--- config.mk ---
export PLATFORM = ihp-sg13g2
export DESIGN_NAME = fetch_unit
export DESIGN_NICKNAME = d
export VERILOG_FILES = /design/src/rtl/riscv_pkg.sv /design/src/rtl/fetch_fifo.sv /design/src/rtl/fetch_unit.sv
export SDC_FILE = /design/constraint.sdc
export NUM_CORES = 1
export LEC_CHECK = 0
export BUFFER_PORTS_ARGS = -buffer_cell sg13g2_buf_2
export CORE_UTILIZATION = 58
export DETAILED_ROUTE_END_ITERATION = 16
export PLACE_DENSITY = 0.92
export SYNTH_ARGS = -nofsm -noshare
export SYNTH_HDL_FRONTEND = slang
export SYNTH_SLANG_ARGS = --single-unit
--- constraint.sdc ---
create_clock -name clk -period 2.46 [get_ports clk]
set_input_delay 0.123 -clock clk [delete_from_list [all_inputs] [get_ports clk]]
set_output_delay 0.123 -clock clk [all_outputs]
set_load 0.01 [all_outputs]
--- src/rtl/riscv_pkg.sv ---
// Shared fetch-side definitions.
//   XLEN / INSTR_BYTES : architectural widths used for PC arithmetic
//   fetch_state_e      : fetch unit control state
//   fetch_entry_t      : one queued instruction {pc, instr}
package riscv_pkg;
  localparam int XLEN        = 32;
  localparam int INSTR_BYTES = 4;

  typedef enum logic [1:0] {
    ST_IDLE  = 2'd0,
    ST_RUN   = 2'd1,
    ST_HALT  = 2'd2,
    ST_FAULT = 2'd3
  } fetch_state_e;

  typedef struct packed {
    logic [XLEN-1:0] pc;
    logic [XLEN-1:0] instr;
  } fetch_entry_t;
endpackage

--- src/rtl/fetch_fifo.sv ---
// Two-entry {pc, instr} queue between fetch and the consumer.
//   clk, rst   : clock, synchronous active-high reset
//   flush      : drop all entries (wins over push/pop)
//   push/pop   : enqueue push_data / dequeue head; a push into a full queue
//                is accepted only when a pop frees a slot in the same cycle
//   head       : oldest entry (meaningful when !empty)
//   count/empty/full : occupancy
module fetch_fifo
  import riscv_pkg::*;
(
  input  logic         clk,
  input  logic         rst,
  input  logic         flush,
  input  logic         push,
  input  fetch_entry_t push_data,
  input  logic         pop,
  output fetch_entry_t head,
  output logic [1:0]   count,
  output logic         empty,
  output logic         full
);
  fetch_entry_t slots [2];
  logic         rd_ptr, wr_ptr;
  logic         do_push, do_pop;

  assign empty   = (count == 2'd0);
  assign full    = (count == 2'd2);
  assign do_pop  = pop && !empty;
  assign do_push = push && (!full || do_pop);
  assign head    = slots[rd_ptr];

  always_ff @(posedge clk) begin
    if (rst || flush) begin
      count  <= 2'd0;
      rd_ptr <= 1'b0;
      wr_ptr <= 1'b0;
    end else begin
      if (do_push) wr_ptr <= ~wr_ptr;
      if (do_pop)  rd_ptr <= ~rd_ptr;
      count <= count + {1'b0, do_push} - {1'b0, do_pop};
    end
  end

  // Payload storage needs no reset; occupancy alone decides validity.
  always_ff @(posedge clk) begin
    if (!rst && !flush && do_push) slots[wr_ptr] <= push_data;
  end
endmodule

--- src/rtl/fetch_unit.sv ---
// Instruction fetch front end: walks a combinational instruction memory from
// RESET_PC, buffers fetched words in a 2-entry queue and hands them out with a
// valid/ready handshake. Redirects flush the queue and retarget the PC; a
// misaligned target parks the unit in FAULT.
//   clk, rst                 : clock, synchronous active-high reset
//   start                    : leave IDLE and begin fetching
//   imem_addr / imem_data    : combinational instruction memory port
//   out_valid/ready/instr/pc : instruction output handshake
//   redirect_valid/pc        : branch/jump retarget (ignored in IDLE)
//   halted, fault, fault_pc  : terminal state status
module fetch_unit
  import riscv_pkg::*;
#(
  parameter logic [XLEN-1:0] RESET_PC  = 32'h0000_0000,
  parameter int unsigned     MEM_BYTES = 80   // multiple of INSTR_BYTES
) (
  input  logic            clk,
  input  logic            rst,
  input  logic            start,
  output logic [XLEN-1:0] imem_addr,
  input  logic [XLEN-1:0] imem_data,
  output logic            out_valid,
  input  logic            out_ready,
  output logic [XLEN-1:0] out_instr,
  output logic [XLEN-1:0] out_pc,
  input  logic            redirect_valid,
  input  logic [XLEN-1:0] redirect_pc,
  output logic            halted,
  output logic            fault,
  output logic [XLEN-1:0] fault_pc
);
  fetch_state_e    state_q, state_d;
  logic [XLEN-1:0] pc_q;
  logic [XLEN-1:0] fault_pc_q;

  logic            redir, redir_ok, in_bound;
  logic            push, pop;
  logic            q_empty, q_full;
  logic [1:0]      q_count;
  fetch_entry_t    q_head, q_in;

  // Redirects only mean something once fetching has been started.
  assign redir    = redirect_valid && (state_q != ST_IDLE);
  assign redir_ok = (redirect_pc[1:0] == 2'b00);

  // 33-bit compare so a PC near 2^32 cannot wrap past the bound.
  assign in_bound = ({1'b0, pc_q} + 33'(INSTR_BYTES)) <= 33'(MEM_BYTES);

  // Redirect owns the cycle: no pop is counted, no push happens.
  assign pop  = !q_empty && out_ready && !redir;
  assign push = (state_q == ST_RUN) && !redir && in_bound && (!q_full || pop);

  assign q_in.pc    = pc_q;
  assign q_in.instr = imem_data;

  fetch_fifo u_fifo (
    .clk       (clk),
    .rst       (rst),
    .flush     (redir),
    .push      (push),
    .push_data (q_in),
    .pop       (pop),
    .head      (q_head),
    .count     (q_count),
    .empty     (q_empty),
    .full      (q_full)
  );

  assign imem_addr = pc_q;
  assign out_valid = !q_empty;
  assign out_instr = q_head.instr;
  assign out_pc    = q_head.pc;
  assign halted    = (state_q == ST_HALT);
  assign fault     = (state_q == ST_FAULT);
  assign fault_pc  = fault_pc_q;

  always_ff @(posedge clk) begin
    if (rst) state_q <= ST_IDLE;
    else     state_q <= state_d;
  end

  always_comb begin
    state_d = state_q;
    case (state_q)
      ST_IDLE: if (start) state_d = ST_RUN;
      ST_RUN: begin
        if (redir)          state_d = redir_ok ? ST_RUN : ST_FAULT;
        else if (!in_bound) state_d = ST_HALT;
      end
      ST_HALT, ST_FAULT: begin
        if (redir) state_d = redir_ok ? ST_RUN : ST_FAULT;
      end
      default: state_d = ST_IDLE;
    endcase
  end

  always_ff @(posedge clk) begin
    if (rst) begin
      pc_q       <= RESET_PC;
      fault_pc_q <= '0;
    end else begin
      if (redir && redir_ok)  pc_q <= redirect_pc;
      else if (push)          pc_q <= pc_q + XLEN'(INSTR_BYTES);
      // Misaligned target leaves pc alone and records the culprit.
      if (redir && !redir_ok) fault_pc_q <= redirect_pc;
    end
  end
endmodule

--- ihp-sg13g2_excerpts/config.mk ---
# From ihp-sg13g2/config.mk (excerpt)
# A value set with ?= is a default, which the design's own settings replace.
export DONT_USE_CELLS += \
sg13g2_lgcp_1 \
sg13g2_sighold \
sg13g2_slgcp_1 \
sg13g2_dfrbp_2
export CORE_MARGIN ?= 17.5
export PLACE_DENSITY ?= 0.65
export MIN_ROUTING_LAYER    ?= Metal2
export MAX_ROUTING_LAYER    ?= Metal5
--- ihp-sg13g2_excerpts/tech.lef ---
# From ihp-sg13g2/lef/sg13g2_tech.lef (excerpt)
LAYER Metal2
  TYPE ROUTING ;
  DIRECTION VERTICAL ;
  PITCH 0.48 ;
  WIDTH 0.20 ;
END Metal2
LAYER Metal3
  TYPE ROUTING ;
  DIRECTION HORIZONTAL ;
  PITCH 0.42 ;
  WIDTH 0.20 ;
END Metal3
LAYER Metal4
  TYPE ROUTING ;
  DIRECTION VERTICAL ;
  PITCH 0.48 ;
  WIDTH 0.20 ;
END Metal4
LAYER Metal5
  TYPE ROUTING ;
  DIRECTION HORIZONTAL ;
  PITCH 0.42 ;
  WIDTH 0.20 ;
END Metal5
# From ihp-sg13g2/lef/sg13g2_stdcell.lef (excerpt)
SITE CoreSite
  CLASS CORE ;
  SIZE 0.48 BY 3.78 ;
END CoreSite
--- ihp-sg13g2_excerpts/setRC.tcl ---
# From ihp-sg13g2/setRC.tcl (excerpt)
# kohm/um and pF/um, for estimates until the routed wires are extracted.
set_layer_rc -layer Metal2 -resistance 2.53519E-03 -capacitance 1.69121E-04
set_layer_rc -layer Metal3 -resistance 1.54329E-03 -capacitance 1.82832E-04
set_layer_rc -layer Metal4 -resistance 6.31424E-04 -capacitance 1.66454E-04
set_layer_rc -layer Metal5 -resistance 6.84051E-04 -capacitance 8.57431E-05
set_wire_rc -signal -resistance 2.07259E-03 -capacitance 1.73072E-04
set_wire_rc -clock -resistance 2.48603E-03 -capacitance 1.44812E-04
--- ihp-sg13g2_excerpts/cells.lib ---
/* Excerpt of the cell library that the flow read, with its values unchanged. It holds, for a
   selection of cell families, the type with the most total area after synthesis (run 1). Some cells
   of the worst setup path after layout (run 1) are included. Some of that path's arcs have their
   delay table, in full. The other tables are samples, cut to their first index points. Other cells,
   attributes and tables are omitted. */
/* ihp-sg13g2/lib/sg13g2_stdcell_typ_1p20V_25C.lib */
library (sg13g2_stdcell_typ_1p20V_25C) {
  delay_model : table_lookup;
  capacitive_load_unit (1,pf);
  leakage_power_unit : "1pW";
  time_unit : "1ns";
  voltage_unit : "1V";
  nom_temperature : 25;
  nom_voltage : 1.2;
  operating_conditions (sg13g2_stdcell_typ_1p20V_25C) {
    process : 1;
    temperature : 25;
    voltage : 1.2;
  }
  lu_table_template (TIMING_DELAY_7x7ds1) {
    variable_1 : input_net_transition;
    variable_2 : total_output_net_capacitance;
  }
  power_lut_template (passive_POWER_7x1ds1) {
    variable_1 : input_transition_time;
  }
  cell (sg13g2_a21oi_1) {
    area : 9.072;
    cell_leakage_power : 114.477;
    pin (Y) {
      direction : "output";
      function : "!((A1*A2)+B1)";
    }
    pin (A1) {
      direction : "input";
      capacitance : 0.00301392;
    }
    pin (A2) {
      direction : "input";
      capacitance : 0.00304949;
    }
    pin (B1) {
      direction : "input";
      capacitance : 0.00287829;
    }
  }
  cell (sg13g2_and2_1) {
    area : 9.072;
    pin (X) {
      direction : "output";
      function : "(A*B)";
      timing () {
        related_pin : "A";
        timing_sense : positive_unate;
        timing_type : combinational;
        cell_rise (TIMING_DELAY_7x7ds1) {
          index_1 ("0.0186, 0.0966, 0.174, 0.3294, 0.6408, 1.263, 2.5074");
          index_2 ("0.001, 0.0234, 0.039, 0.0648, 0.108, 0.18, 0.3");
          values ( \
            "0.0662975, 0.135082, 0.178785, 0.250414, 0.370133, 0.569514, 0.901405", \
            "0.0984872, 0.168245, 0.211872, 0.283658, 0.403311, 0.603293, 0.934841", \
            "0.119611, 0.190195, 0.234048, 0.305842, 0.425474, 0.624939, 0.957404", \
            "0.149466, 0.222967, 0.266575, 0.337999, 0.457728, 0.657588, 0.989787", \
            "0.189275, 0.270038, 0.31354, 0.384691, 0.503639, 0.703789, 1.03538", \
            "0.24278, 0.336912, 0.380839, 0.4522, 0.570777, 0.769751, 1.10164", \
            "0.314294, 0.430414, 0.478318, 0.550556, 0.670703, 0.870141, 1.2022" \
          );
        }
      }
    }
    pin (A) {
      direction : "input";
      capacitance : 0.00254256;
    }
    pin (B) {
      direction : "input";
      capacitance : 0.00253612;
    }
  }
  cell (sg13g2_buf_1) {
    area : 7.2576;
    cell_leakage_power : 110.317;
    pin (X) {
      direction : "output";
      function : "A";
    }
    pin (A) {
      direction : "input";
      capacitance : 0.00226339;
    }
  }
  cell (sg13g2_dfrbpq_1) {
    area : 48.9888;
    cell_leakage_power : 510.516;
    pin (Q) {
      direction : "output";
      function : "IQ";
      timing () {
        related_pin : "CLK";
        timing_sense : non_unate;
        timing_type : rising_edge;
        cell_rise (TIMING_DELAY_7x7ds1) {
          index_1 ("0.0186, 0.0966, 0.174, 0.3294, 0.6408, 1.263, 2.5074");
          index_2 ("0.001, 0.0234, 0.039, 0.0648, 0.108, 0.18, 0.3");
          values ( \
            "0.156312, 0.221556, 0.264872, 0.336742, 0.456284, 0.655461, 0.98727", \
            "0.193883, 0.259702, 0.303134, 0.374646, 0.494267, 0.693571, 1.02603", \
            "0.219552, 0.28525, 0.328671, 0.400172, 0.519756, 0.718981, 1.05283", \
            "0.258003, 0.323679, 0.367198, 0.438686, 0.558207, 0.75734, 1.0894", \
            "0.313349, 0.378983, 0.422406, 0.494019, 0.613563, 0.812697, 1.14462", \
            "0.389671, 0.455303, 0.498808, 0.570266, 0.689911, 0.889149, 1.22102", \
            "0.492522, 0.55849, 0.601935, 0.673454, 0.793027, 0.992345, 1.32417" \
          );
        }
      }
    }
    pin (CLK) {
      direction : "input";
      capacitance : 0.00276968;
      internal_power () {
        rise_power (passive_POWER_7x1ds1) {
          index_1 ("0.0186, 0.0966, 0.174");
          values ( \
            "0.0110468, 0.0106605, 0.0106869" \
          );
        }
      }
    }
    pin (D) {
      direction : "input";
      capacitance : 0.00141962;
    }
    pin (RESET_B) {
      direction : "input";
      capacitance : 0.00508666;
    }
    ff (IQ,IQN) {
      clear : "RESET_B'";
      clocked_on : "CLK";
      next_state : "D";
    }
  }
  cell (sg13g2_mux2_1) {
    area : 18.144;
    cell_leakage_power : 246.339;
    pin (X) {
      direction : "output";
      function : "(!S*A0)+(S*A1)";
    }
    pin (A0) {
      direction : "input";
      capacitance : 0.00278055;
    }
    pin (A1) {
      direction : "input";
      capacitance : 0.00288461;
    }
    pin (S) {
      direction : "input";
      capacitance : 0.00505031;
    }
  }
  cell (sg13g2_nand2_1) {
    area : 7.2576;
    cell_leakage_power : 81.2456;
    pin (Y) {
      direction : "output";
      function : "!(A*B)";
    }
    pin (A) {
      direction : "input";
      capacitance : 0.00288593;
    }
    pin (B) {
      direction : "input";
      capacitance : 0.00297812;
    }
  }
  cell (sg13g2_nor4_2) {
    area : 21.7728;
    pin (Y) {
      direction : "output";
      function : "!(A+B+C+D)";
      timing () {
        related_pin : "B";
        timing_sense : negative_unate;
        timing_type : combinational;
        cell_rise (TIMING_DELAY_7x7ds1) {
          index_1 ("0.0186, 0.0966, 0.174, 0.3294, 0.6408, 1.263, 2.5074");
          index_2 ("0.001, 0.0468, 0.078, 0.1296, 0.216, 0.36, 0.6");
          values ( \
            "0.106402, 0.381209, 0.565723, 0.870422, 1.38039, 2.23012, 3.64633", \
            "0.131772, 0.407908, 0.592791, 0.898184, 1.40872, 2.25888, 3.6756", \
            "0.148284, 0.429142, 0.614416, 0.91995, 1.43094, 2.28123, 3.69725", \
            "0.171035, 0.469407, 0.655678, 0.961455, 1.47611, 2.32276, 3.73989", \
            "0.198486, 0.541047, 0.735455, 1.04524, 1.55715, 2.40812, 3.82583", \
            "0.229612, 0.652975, 0.869757, 1.19948, 1.724, 2.5772, 3.99471", \
            "0.283305, 0.82364, 1.08197, 1.45514, 2.02385, 2.90841, 4.33699" \
          );
        }
      }
    }
    pin (A) {
      direction : "input";
      capacitance : 0.00575888;
    }
    pin (B) {
      direction : "input";
      capacitance : 0.00571716;
    }
    pin (C) {
      direction : "input";
      capacitance : 0.00567206;
    }
    pin (D) {
      direction : "input";
      capacitance : 0.00553397;
    }
  }
}
---- Word-level counts from Yosys, hierarchy flattened ----
Memory sizes are Yosys's and may differ from the RTL's. A register that Yosys moved wholly into a read port is not among the register bits.
Cells that the tools add are included.
word-level totals
  bits in registers ....................... 70
  output and inout bits ................... 131
  RAM bits ................................ 128
  memories ................................ 1
operators by class
  magnitude comparators ................... 1
  muxes and demuxes ....................... 12
  reduce and logical (&&, ||, !) cells .... 27
  add/subtract/negate cells ............... 4
  bitwise operators ....................... 2
  equality and inequality tests ........... 7
memories
  name          depth  bits a word  rd ports  clocked after Yosys merged registers in  write ports  line              text
  u_fifo.slots  2      64           1         1                                        1            fetch_fifo.sv:22  fetch_entry_t slots [2];
operator list
  operator                                                                            count
  32-bit 2-to-1 mux                                                                   2
  32-bit by 3-bit adder with 33-bit output (second input constant)                    1
  33-bit by 7-bit less-or-equal comparator with 1-bit output (second input constant)  1
  32-bit by 3-bit adder with 32-bit output (second input constant)                    1
  1-bit logical AND                                                                   12
  2-bit 2-to-1 mux                                                                    5
  2-bit equality test (second input constant)                                         3
  2-bit zero test                                                                     3
  2-bit case mux with 3 select lines                                                  1
  1-bit zero test                                                                     5
  1-bit 2-to-1 mux                                                                    4
  2-bit != test (second input constant)                                               2
  2-bit nonzero test                                                                  2
  1-bit logical OR                                                                    3
  3-bit != test (second input constant)                                               1
  3-bit AND reduction                                                                 1
  2-bit by 1-bit adder with 2-bit output                                              1
  2-bit by 1-bit equality test with 1-bit output (second input constant)              1
  1-bit inverter                                                                      2
  2-bit OR reduction                                                                  1
  2-bit by 1-bit subtractor with 2-bit output                                         1

---- Logic depth before layout (Yosys ltp) ----
Gate-level depths: netlist (run 1).
  depth in word-level cells ............... 10
  mapped depth ............................ 8

---- Hierarchy ----
A second synthesis (run 1) with hierarchy kept.
unflattened totals
  cells, all modules ...................... 720
  area total of the unflattened synthesis .. 16427.5 um^2
modules (own cells, without submodules)
  module      area an instance (um^2)  cells an instance  times used
  fetch_fifo  10850.1                  376                1
  fetch_unit  5577.4                   344                1

---- Least setup slack after synthesis (run 1) ----
Ideal clock, no wire load.
  kind .................................... register to register
  start point ............................. register pc_q[10], in the netlist imem_addr[10]
  end point ............................... memory u_fifo.slots[1][10] (netlist bit)
  stages on the path, launching flop included .. 8
  required time ........................... 2.342 ns
  arrival ................................. 1.328 ns
  path buffers ............................ 2
  setup slack ............................. 1.014 ns
  library setup time ...................... 0.118 ns
  path through ............................ dfrbpq_1 > nor4_2 > nand4_1 > nor4_2 > nand3_1 > buf_4 > buf_16 > mux2_1
on the way
  word-level cells in the longest chain between the ends .. 8
ends and longest elaborated chain
  what                                                        line               text
  start, declared                                             fetch_unit.sv:33   logic [XLEN-1:0] pc_q;
  start signal, assigned                                      fetch_unit.sv:102  if (redir && redir_ok) pc_q <= redirect_pc;
  start signal, assigned                                      fetch_unit.sv:103  else if (push) pc_q <= pc_q + XLEN'(INSTR_BYTES);
  32-bit by 3-bit adder with 33-bit output                    fetch_unit.sv:47   assign in_bound = ({1'b0, pc_q} + 33'(INSTR_BYTES)) <= 33'(MEM_BYTES);
  33-bit by 7-bit less-or-equal comparator with 1-bit output  fetch_unit.sv:47
  1-bit logical AND (2 in series)                             fetch_unit.sv:51   assign push = (state_q == ST_RUN) && !redir && in_bound && (!q_full || pop);
  1-bit logical AND                                           fetch_fifo.sv:29   assign do_push = push && (!full || do_pop);
  1-bit logical AND                                           fetch_fifo.sv:46   if (!rst && !flush && do_push) slots[wr_ptr] <= push_data;
  1-bit 2-to-1 mux                                            fetch_fifo.sv:46
  1-bit 2-to-1 mux (not written as such)                      fetch_fifo.sv:46
  end, declared                                               fetch_fifo.sv:22
No other way between the ends.

---- Final worst setup path (run 1) ----
  start point ............................. register state_q[0]
  end point ............................... memory u_fifo.slots[0][25] (netlist bit)
on the way
  word-level cells in the longest chain between the ends .. 10
  elaborated cells on any way between the ends .. 16
  those cells by class .................... eq/ne (1); mux (2); reduce/logical (13)
ends and longest elaborated chain
  what                                                   line                                                  text
  start, declared                                        fetch_unit.sv:32                                      fetch_state_e state_q, state_d;
  start signal, assigned                                 fetch_unit.sv:79                                      else state_q <= state_d;
  2-bit nonzero test                                     fetch_unit.sv:43                                      assign redir = redirect_valid && (state_q != ST_IDLE);
  1-bit logical AND                                      fetch_unit.sv:43
  1-bit zero test                                        fetch_fifo.sv:46, fetch_unit.sv:50, fetch_unit.sv:51
  1-bit logical AND (on tied branches)                   fetch_unit.sv:51, fetch_unit.sv:50
  1-bit logical AND (tied with other cells)              fetch_unit.sv:51
  1-bit logical AND or 1-bit logical OR (tied branches)  fetch_unit.sv:51, fetch_fifo.sv:29
  1-bit logical AND                                      fetch_fifo.sv:29
  1-bit logical AND *                                    fetch_fifo.sv:46
  1-bit 2-to-1 mux *                                     fetch_fifo.sv:46
  1-bit 2-to-1 mux (not written as such) *               fetch_fifo.sv:46
Every way passes the cells marked *; elsewhere a longest branch is shown, timed or not.

---- The excerpt's cells in the synthesized netlist (run 1) ----
cells by type
  library cell                   count  area (um^2)
  dfrbpq_1                       193    9454.8
  mux2_1                         138    2503.9
  nand2_1                        117    849.1
  a21oi_1                        61     553.4
  buf_1                          38     275.8
  and2_1                         30     272.2
  nor4_2                         6      130.6
  types not in the excerpt (26)  124    1380.7
  total                          707    15420.5

---- Worst setup path after layout (run 1), arc by arc ----
Loads are pin plus wire capacitance. Wire resistance can move a delay away from a plain table lookup.
start of the path
  kind .................................... register to register
  launch clock arrival .................... 0.3670 ns
arcs
  library cell  arc       edges         input wire delay (ns)  slew at the input (ns)  fanout  output load (pF)  cell delay (ns)  arrival at the output (ns)
  dfrbpq_1      CLK -> Q  rise -> rise  0.0000                 0.0316                  6       0.0284            0.2416           0.6085
  nor2b_1       B_N -> Y  rise -> rise  0.0004                 0.1208                  1       0.0049            0.1352           0.7441
  nand4_1       A -> Y    rise -> fall  0.0000                 0.0646                  2       0.0176            0.2079           0.9521
  nor4_2        B -> Y    fall -> rise  0.0003                 0.2213                  8       0.0400            0.3982           1.3506
  and2_1        A -> X    rise -> rise  0.0008                 0.3852                  8       0.0399            0.2769           1.6283
  buf_1         A -> X    rise -> rise  0.0006                 0.1701                  6       0.0431            0.2239           1.8528
  buf_1         A -> X    rise -> rise  0.0014                 0.1812                  5       0.0431            0.2268           2.0811
  mux2_1        S -> X    rise -> fall  0.0010                 0.1811                  1       0.0062            0.2101           2.2921
end of the path
  arrival ................................. 2.2921 ns
  required time ........................... 2.7081 ns
  setup slack ............................. 0.4160 ns

==> summary.md, run 1 <==
| Metric | Value |
|---|---|
| Status | complete, but fails checks |
| Failing checks | fanout limit |
| Vias | 7055 |
| Iteration-0 DRC Markers | 538 |
| Synth area leader | dfrbpq_1 |
| WS Path Type | reg2reg |
| Layout cell share with drive strength beyond 1 | 20.5% |
| Max-slew violation count | 0 |
| Area after DPL | 18400 sq um |
| Most common cell after layout, fill and taps aside | buf_2 |
| Ys Warns | 1 |
| Clock Tree Buf Depth | 3 |
| Crit-path cells | nor2b_1, nand4_1, nor4_2, and2_1, buf_1, buf_1, mux2_1 |
| Clock sinks | 193 |
| CP max stage cell | nor4_2 |
| RSZ-0062 raised after global routing | no |
| CP startpoint kind | register |
| Post-Syn Instances | 707 |
| Worst-margin pin slew | 414 ps |
| Cell Area, Synth | 15400 sq um |
| PD cells | 427 nW/um^2 |
| Die footprint | 39200 sq um |
| Crit path max-delay family | simple AND/OR/NAND/NOR gates |
| Area contributors post-synth | dfrbpq_1 (61%), mux2_1 (16%), nand2_1 (5.5%) |
| CTS tree | built |
| First-pass GRT wire length | 56200 um |
| Seq/Total Area, Yosys | 61.3% |
| Row cnt | 42 |
| Final Net Count | 1287 |
| CP max stage delay | 400 ps |
| DR pass1 iterations | 4 |
| Top-area cell type share of the netlist area | 61.3% |
| Antenna cells | 0 |
| Leakage power | 500 nW |
| N_taps | 0 |
| WL/cell | 31.1 um |
| Root buffer cell | buf_8 |
| Hold WC Path Type | in2reg |
| Starting density of the core | 59.7% |
| Arr. time, crit path | 2290 ps |
| Post-route cell area | 21000 sq um |
| Crit path time final | 2040 ps |
| WHS | 15.3 ps |
| Routed Antenna Nets | 0 |
| IO Pins | 200 |
| Worst-path fanout max | 8 |
| Buf/Inv on CP | 2 |
| Crit share post-route | 83.1% |
| Post-synth cell types | 33 |
| All-Layer GR Usage | 12.8% |
| Vias in the first global route | 7237 |
| Setup TNS | 0 ps |
| DIE HEIGHT | 198 um |
| Req. time, crit path | 2710 ps |
| Slew Limit Headroom | 83.5% |
| Core Footprint | 25800 sq um |
| Initial antenna violation count | 0 |
| Post-DP HPWL | 23500 um |
| Final wirelength | 37900 um |
| Fill count | 805 |
| Total gr overflow | 0 |
| Crit end category | register |
| Number of remaining DRC errors | 0 |
| IO buf count | 195 |
| Area grow syn2layout | 35.9% |
| Finish-stage setup viols | 0 |
| Post-Syn Area per Cell | 21.8 sq um |
| Chip Width | 198 um |
| Worst-Skew Late Latency | 370 ps |
| CP dominant cell by count | buf_1 |
| Reg clk slew, reported paths | 30 ps |
| Vias per cell | 5.80 |
| #FFs+latches synth | 193 |
| Peak supply drop | 7.91 mV |
| Fmax | 0.489 GHz |
| Placer Congestion | 0.574 |
| Htree depth | 5 |
| Largest net degree at the start of global routing | 17 |
| Max-Cap Viols | 0 |
| Worst Skew | 15.8 ps |
| Final Hold Viols | 0 |
| Max-fanout violation count | 1 |
| Most frequent cells in the layout | buf_2 (195), dfrbpq_1 (193), tiehi (193) |
| Inserted Clock Buffers | 49 |
-- through the flow --
stage | utilization [%] | power, W | setup slack, ps | std cells
6_report | 81.1 | 0.00895 | 416 | 1217
5_1_grt | 81.1 | 0.00918 | 268 | 1217
4_1_cts | 81.1 | 0.00884 | 442 | 1217
3_5_place_dp | 71.1 | 0.00587 | 458 | 1101
3_3_place_gp | 71.1 | 0.00584 | 499 | 1101
2_1_floorplan | - | 0.00545 | 1010 | 902
-- cells in the mapped netlist, drive strengths merged --
library cell	count
dfrbpq	193
mux2	138
nand2	117
a21oi	61
buf	56
and2	30
nor2b	30
nor2	15
nand3	10
nor4	9
inv	8
nand4	7
o21ai	7
a21o	4
nor3	4
nand2b	3
nand3b	2
or2	2
xnor2	2
a221oi	1
a22oi	1
and3	1
and4	1
or3	1
or4	1
tiehi	1
tielo	1
xor2	1
-- cell families (layout without fill, tap and decap cells) --
| group | Yosys count | in the layout | share of synthesized area (%) |
|---|---|---|---|
| flops | 193 | 193 | 61.3 |
| mux | 138 | 138 | 16.2 |
| buf+inv | 64 | 379 | 4.65 |
| simple gates | 233 | 233 | 12.9 |
| xor+xnor | 3 | 3 | 0.282 |
| compound gates | 74 | 74 | 4.49 |
| other cells | 2 | 197 | 0.0941 |
-- registers in the layout, summed over array words and instances, names as in the netlist, named ones only --
register       count
fault_pc          32
imem_addr         30
state_q            2
u_fifo.count       2
u_fifo.rd_ptr      1
u_fifo.slots     124
u_fifo.wr_ptr      1
-- worst register-to-register path: cells and delay by family (launching register included) --
kind | cells | stage delay [ps]
and+or+nand+nor | 4 | 1030
muxes | 1 | 210
DFF | 1 | 240
buffers and inverters | 2 | 450
-- final cells by class --
type | instances | area [sq um] | area share (%)
tie | 197 | 1430 | 6.82
clock inverter | 1 | 5.44 | 0.0260
timing repair buffer | 321 | 3280 | 15.7
multi-input combinational | 448 | 5230 | 25.0
clock buffer | 49 | 1500 | 7.18
inverter | 8 | 43.5 | 0.208
sequential | 193 | 9450 | 45.1
-- repair_timing --
action	4_1_cts	5_1_grt
endpoints found under the hold margin	126	0
gates resized for setup	0	0
setup buffers	0	0
hold buffers	66	0
-- power by group --
group          internal [W]  switching [W]
logic              0.000573       0.000517
clock network       0.00193       0.000997
registers           0.00476       0.000169
total               0.00727        0.00168
-- routing by layer --
metal | GRT usage (%) | part of all wire (%) | vias up | routed length, um
Metal2 | 33.7 | 54 | 3364 | 20400
Metal3 | 18.1 | 40 | 311 | 15300
Metal1 | - | - | 3380 | -
Metal5 | 0 | 0 | - | 0
Metal4 | 1.02 | 5.8 | 0 | 2200
-- path summary, 6_finish.rpt --
| kind | start | to | slack, ps | cells past startpoint |
|---|---|---|---|---|
| max | state_q[0]$_SDFFE_PP0P_ | u_fifo.slots[0][25]$_DFFE_PP_ | 420 | 7 |
| min | start | state_q[0]$_SDFFE_PP0P_ | 20 | 4 |
| max reg2reg | state_q[0]$_SDFFE_PP0P_ | u_fifo.slots[0][25]$_DFFE_PP_ | 420 | 7 |
| min reg2reg | u_fifo.slots[1][55]$_DFFE_PP_ | u_fifo.slots[1][55]$_DFFE_PP_ | 270 | 1 |
Power figures use the tool's default switching activity.
==> inputs of run 2 (changes only) <==
--- a/config.mk
+++ b/config.mk
@@ -6,9 +6,9 @@
 export NUM_CORES = 1
 export LEC_CHECK = 0
 export BUFFER_PORTS_ARGS = -buffer_cell sg13g2_buf_2
-export CORE_UTILIZATION = 58
+export CORE_UTILIZATION = 54
 export DETAILED_ROUTE_END_ITERATION = 16
-export PLACE_DENSITY = 0.92
+export PLACE_DENSITY = 0.86
 export SYNTH_ARGS = -nofsm -noshare
 export SYNTH_HDL_FRONTEND = slang
 export SYNTH_SLANG_ARGS = --single-unit
==> constraint.sdc (replaced) <==
create_clock -name clk -period 2.1 [get_ports clk]
set_input_delay 0.105 -clock clk [delete_from_list [all_inputs] [get_ports clk]]
set_output_delay 0.105 -clock clk [all_outputs]
set_load 0.01 [all_outputs]
==> run 2 against run 1 <==
Effect of this change: the run still ends with fanout limit unresolved; cell count is 0.66% higher; critical path type unchanged; count of clock-buffer cells in the layout stayed put; critical endpoint is now u_fifo.slots[1][49]$_DFFE_PP_; register-to-register slack worse by 50 ps.
==> summary.md, run 2 (synthesis results as in run 1) <==
| Metric | Value |
|---|---|
| Status | complete, but fails checks |
| Failing checks | fanout limit |
| WHS | 43.6 ps (+28.3 ps) |
| All-Layer GR Usage | 11.1% (-1.6 points) |
| Max-Cap Viols | 0 (unchanged) |
| WL/cell | 28.3 um (-9.0%) |
| Worst Skew | 14.9 ps (-0.926 ps) |
| PD cells | 494 nW/um^2 (+16%) |
| Crit path max-delay family | simple AND/OR/NAND/NOR gates |
| Final Hold Viols | 0 (unchanged) |
| Core Footprint | 28000 sq um (+8.5%) |
| Register name with the most flops | u_fifo.slots |
| RSZ-0062 raised after global routing | no |
| Placer Congestion | 0.570 (-0.66%) |
| Worst setup path startpoint | imem_addr[13]$_SDFFE_PP0P_ |
| Initial antenna violation count | 0 (unchanged) |
| Root buffer cell | buf_8 |
| Layout cell share with drive strength beyond 1 | 21.0% (+0.44 points) |
| Vias | 6591 (-6.6%) |
| Area after DPL | 18400 sq um (+0.42%) |
| CP dominant cell by count | buf_1 |
| Req. time, crit path | 2350 ps (-360 ps) |
| Placed cells | 1106 (+0.45%) |
| Post-DP HPWL | 23600 um (+0.25%) |
| Iteration-0 DRC Markers | 285 (-47%) |
| Worst-margin pin slew | 425 ps (+11.0 ps) |
| Max reg flops | 124 (unchanged) |
| CP max stage cell | nand4_1 |
| Inserted Clock Buffers | 49 (unchanged) |
| Fill count | 1054 (+31%) |
| Fin cells | 1225 (+0.66%) |
| Chip Width | 204 um (+3.0%) |
| Peak supply drop | 6.55 mV (-17%) |
| IO Pins | 200 (unchanged) |
| IO buf count | 195 (unchanged) |
| Row cnt | 44 (+4.8%) |
| Max-fanout violation count | 1 (unchanged) |
| N_taps | 0 (unchanged) |
| Worst hold start | out_ready |
| Hold WC Path Type | in2reg |
| Top Layer Used | Metal4 |
| Antenna cells | 0 (unchanged) |
| Worst-Skew Late Latency | 380 ps (about the same) |
| Slew Limit Headroom | 83.1% (-0.44 points) |
| Final Net Count | 1295 (+0.62%) |
| Post-CTS sizing | 0 (unchanged) |
| Crit-path cells | nor4_2, nand4_1, nor4_2, nand3_1, buf_1, buf_1, buf_1, and2_1 |
| WS Path Type | reg2reg |
| Most frequent cells in the layout | buf_2 (200), dfrbpq_1 (193), tiehi (193) |
| Final wirelength | 34700 um (-8.4%) |
| CTS tree | built |
| Crit end category | register |
| Metal3 WL | 14600 um (-4.5%) |
| First-pass GRT wire length | 52200 um (-7.1%) |
| Vias in the first global route | 7125 (-1.5%) |
| Vias per cell | 5.38 (-7.2%) |
| Htree depth | 5 (unchanged) |
| Leakage power | 618 nW (+24%) |
| DR pass1 iterations | 4 (unchanged) |
| Clock Tree Buf Depth | 3 (unchanged) |
| Reg clk slew, reported paths | 30 ps (about the same) |
| Most common cell after layout, fill and taps aside | buf_2 |
| Total gr overflow | 0 (unchanged) |
| Max-slew violation count | 0 (unchanged) |
| Arr. time, crit path | 1990 ps (-300 ps) |
| Die footprint | 41600 sq um (+6.1%) |
| Setup TNS | 0 ps (unchanged) |
| Routed Antenna Nets | 0 (unchanged) |
| Largest net degree at the start of global routing | 17 (unchanged) |
| Starting density of the core | 55.0% (-4.7 points) |
| Area grow syn2layout | 36.7% |
| Post-route cell area | 21100 sq um (+0.61%) |
| Crit share post-route | 82.8% (-0.32 points) |
| DR WL Metal4 | 1240 um (-43%) |
| Buf/Inv on CP | 3 (+1) |
| CP max stage delay | 220 ps (-180 ps) |
| Fmax | 0.575 GHz (+18%) |
| Number of remaining DRC errors | 0 (unchanged) |
| Worst-path fanout max | 8 (unchanged) |
| DIE HEIGHT | 204 um (+3.0%) |
| Crit path time final | 1740 ps (-306 ps) |
| Finish-stage setup viols | 0 (unchanged) |
| Metal2 WL | 18900 um (-7.5%) |
| CP startpoint kind | register |
| Power consumption | 0.0104 W (+16%) |
| RR Startpoint | imem_addr[13]$_SDFFE_PP0P_ |
| Clock sinks | 193 (unchanged) |
run 2: power by group:
part | switching (W) | internal (W)
Combinational | 0.000572 | 0.000681
Clock | 0.00113 | 0.00226
Sequential | 0.000193 | 0.00558
run 2: final cells by class:
type	instances	area [sq um]	share of cell area, %
sequential	193	9450	44.8
multi-input combinational	448	5230	24.8
timing repair buffer	329	3410	16.2
clock buffer	49	1500	7.13
tie	197	1430	6.78
inverter	8	43.5	0.207
clock inverter	1	5.44	0.0258
run 2: path summary, 6_finish.rpt:
check | end | cells after the start | slack, ps
setup / recovery | u_fifo.slots[1][49]$_DFFE_PP_ | 8 | 360
hold / removal | u_fifo.count[1]$_SDFF_PP0_ | 3 | 40
hold reg to reg | u_fifo.slots[1][56]$_DFFE_PP_ | 1 | 270
setup reg to reg | u_fifo.slots[1][49]$_DFFE_PP_ | 8 | 360
run 2: what timing repair did:
action,4_1_cts,5_1_grt
setup endpoints to repair,0,0
hold buffers,69,0
endpoints found under the hold margin,127,0
setup buffers,0,0
run 2: worst reg2reg max path, stage delays in order (launching register included):
cell	delay, ps
dfrbpq_1	210
nor4_2	180
nand4_1	220
nor4_2	210
nand3_1	150
buf_1	180
buf_1	180
buf_1	170
and2_1	130
run 2: through the flow:
stage,utilization (%),setup slack (ps)
floorplan,-,654
global placement,65.8,421
detailed placement,65.8,373
CTS,75.2,362
global route,75.2,199
finish,75.2,362
run 2: per-layer routing:
metal / global-route usage (%) / up-vias
Metal1: - / 3390
Metal2: 28.9 / 3034
Metal3: 16.5 / 167
Metal4: 0.642 / 0
Metal5: 0 / -
==> inputs of run 3 (changes only) <==
==> constraint.sdc (replaced) <==
create_clock -name clk -period 1.6 [get_ports clk]
set_input_delay 0.08 -clock clk [delete_from_list [all_inputs] [get_ports clk]]
set_output_delay 0.08 -clock clk [all_outputs]
set_load 0.01 [all_outputs]
==> run 3 against run 2 <==
Effect of this change: the run still ends with fanout limit unresolved; sequential power rose by 31%; critical path depth fell by 1; sequential share of layout area fell by 0.30 points; final area rose by 0.67%; worst setup slack got worse by 300 ps; clock power rose by 32%; cell count rose by 0.57%; non-clock buffer count rose by 7; die area did not move; first-iteration DRC count rose by 38%; total power rose by 32%.
==> summary.md, run 3 (synthesis results as in run 1) <==
| Metric | Value |
|---|---|
| Status | complete, but fails checks |
| Failing checks | fanout limit |
| Iteration-0 DRC Markers | 394 (+38%) |
| Slew Limit Headroom | 88.9% (+5.8 points) |
| CP max stage delay | 220 ps (about the same) |
| Fin util | 75.7% (+0.51 points) |
| Total gr overflow | 0 (unchanged) |
| Die footprint | 41600 sq um (unchanged) |
| Max-slew violation count | 0 (unchanged) |
| Max-Cap Viols | 0 (unchanged) |
| Initial antenna violation count | 0 (unchanged) |
| PD cells | 646 nW/um^2 (+31%) |
| Layout cell share with drive strength beyond 1 | 22.3% (+1.3 points) |
| N_taps | 0 (unchanged) |
| Antenna cells | 0 (unchanged) |
| Post-route setup slack | 58.0 ps (-304 ps) |
| Arr. time, crit path | 1800 ps (-190 ps) |
| Post-DP HPWL | 23500 um (-0.23%) |
| IO Pins | 200 (unchanged) |
| Largest net degree at the start of global routing | 17 (unchanged) |
| IO buf count | 195 (unchanged) |
| Number of remaining DRC errors | 0 (unchanged) |
| Fmax | 0.649 GHz (+13%) |
| WHS | 15.0 ps (-28.7 ps) |
| CP startpoint kind | register |
| Crit path max-delay family | simple AND/OR/NAND/NOR gates |
| Core Footprint | 28000 sq um (unchanged) |
| DIE HEIGHT | 204 um (unchanged) |
| Root buffer cell | buf_8 |
| Final Net Count | 1302 (+0.54%) |
| Peak supply drop | 12.0 mV (+83%) |
| Worst-Skew Late Latency | 380 ps (about the same) |
| Htree depth | 5 (unchanged) |
| Row cnt | 44 (unchanged) |
| Final wirelength | 35500 um (+2.4%) |
| Max-fanout violation count | 1 (unchanged) |
| Most common cell after layout, fill and taps aside | buf_2 |
| Crit-path cells | nor4_2, nand4_1, nor4_2, nand3_1, buf_4, buf_1, mux2_1 |
| Register name with the most flops | u_fifo.slots |
| Finish-stage setup viols | 0 (unchanged) |
| Hold WC Path Type | in2reg |
| Inserted Clock Buffers | 49 (unchanged) |
| CTS tree | built |
| Routed Antenna Nets | 0 (unchanged) |
| Leakage power | 612 nW (-1.0%) |
| Starting density of the core | 55.0% (unchanged) |
| Vias | 6652 (+0.93%) |
| Crit path time final | 1540 ps (-196 ps) |
| Worst-margin pin slew | 279 ps (-146 ps) |
| Clock Tree Buf Depth | 3 (unchanged) |
| Area grow syn2layout | 37.6% |
| Most frequent cells in the layout | buf_2 (209), dfrbpq_1 (193), tiehi (193) |
| Req. time, crit path | 1860 ps (-490 ps) |
| WS Path Type | reg2reg |
| Final Hold Viols | 0 (unchanged) |
| Worst Skew | 17.3 ps (+2.44 ps) |
| Buf/Inv on CP | 2 (-1) |
| Chip Width | 204 um (unchanged) |
| Vias in the first global route | 7187 (+0.87%) |
| Worst setup slack after placement | 36.4 ps (-336 ps) |
| WL/cell | 28.9 um (+1.8%) |
| Max reg flops | 124 (unchanged) |
| DR pass1 iterations | 4 (unchanged) |
| CP max stage cell | nor4_2 |
| Worst-path fanout max | 8 (unchanged) |
| Crit share post-route | 96.4% (+14 points) |
| Crit end category | register |
| All-Layer GR Usage | 11.4% (+0.22 points) |
| Vias per cell | 5.40 (+0.35%) |
| First-pass GRT wire length | 53500 um (+2.5%) |
| CP dominant cell by count | nor4_2 |
| Placer Congestion | 0.579 (+1.5%) |
| Reg clk slew, reported paths | 30 ps (about the same) |
| Clock sinks | 193 (unchanged) |
==> run 3: changes by cell type in the layout (fill, tap and decap cells not counted), sizes merged <==
cell	previous run	this run
dlygate4sd3	69	67
buf	309	318
==> run 3: worst paths after layout <==
path                                         to  depth (start not counted)  slack (ps)                           from
setup reg to reg   u_fifo.slots[1][1]$_DFFE_PP_                          7          60     imem_addr[15]$_SDFFE_PP0P_
hold / removal       u_fifo.count[1]$_SDFF_PP0_                          3          10                      out_ready
hold reg to reg   u_fifo.slots[1][56]$_DFFE_PP_                          1         270  u_fifo.slots[1][56]$_DFFE_PP_
setup / recovery   u_fifo.slots[1][1]$_DFFE_PP_                          7          60     imem_addr[15]$_SDFFE_PP0P_
==> run 3: worst min-delay path: stages <==
cell and delay [ps]:
buf_2 90, nand4_1 60, nand4_1 100
==> run 3: final cells by class <==
class | count | area (sq um)
clock buffers | 49 | 1500
clock inverters | 1 | 5.44
fillers | 1052 | 6800
inverters | 8 | 43.5
multi-input cells | 448 | 5230
flip-flops and latches | 193 | 9450
tie cells | 197 | 1430
repair buffers | 336 | 3550
==> run 3: through the flow <==
step,area [sq um],cells,setup TNS [ps],power [W]
finish,21200,1232,0,0.0137
CTS,21200,1229,0,0.0136
global route,21200,1232,-8.81,0.0141
global placement,18600,1112,0,0.00901
floorplan,16800,902,0,0.00839
detailed placement,18600,1112,0,0.00907
==> run 3: timing repair <==
action	in CTS	in global routing
hold buffers	67	0
setup endpoints to repair	0	60
setup buffers	0	3
resized for setup	0	1
hold endpoints to repair	127	0
==> run 3: layer usage <==
layer | vias up | wire (um) | track usage (%)
Metal5 | - | 0 | 0
Metal1 | 3398 | - | -
Metal4 | 0 | 1070 | 0.364
Metal2 | 3097 | 19500 | 29.7
Metal3 | 157 | 15000 | 16.8
==> run 3: where the power goes <==
group,switching (W),internal (W)
Clock,0.00150,0.00297
Combinational,0.000759,0.000904
Sequential,0.000250,0.00732
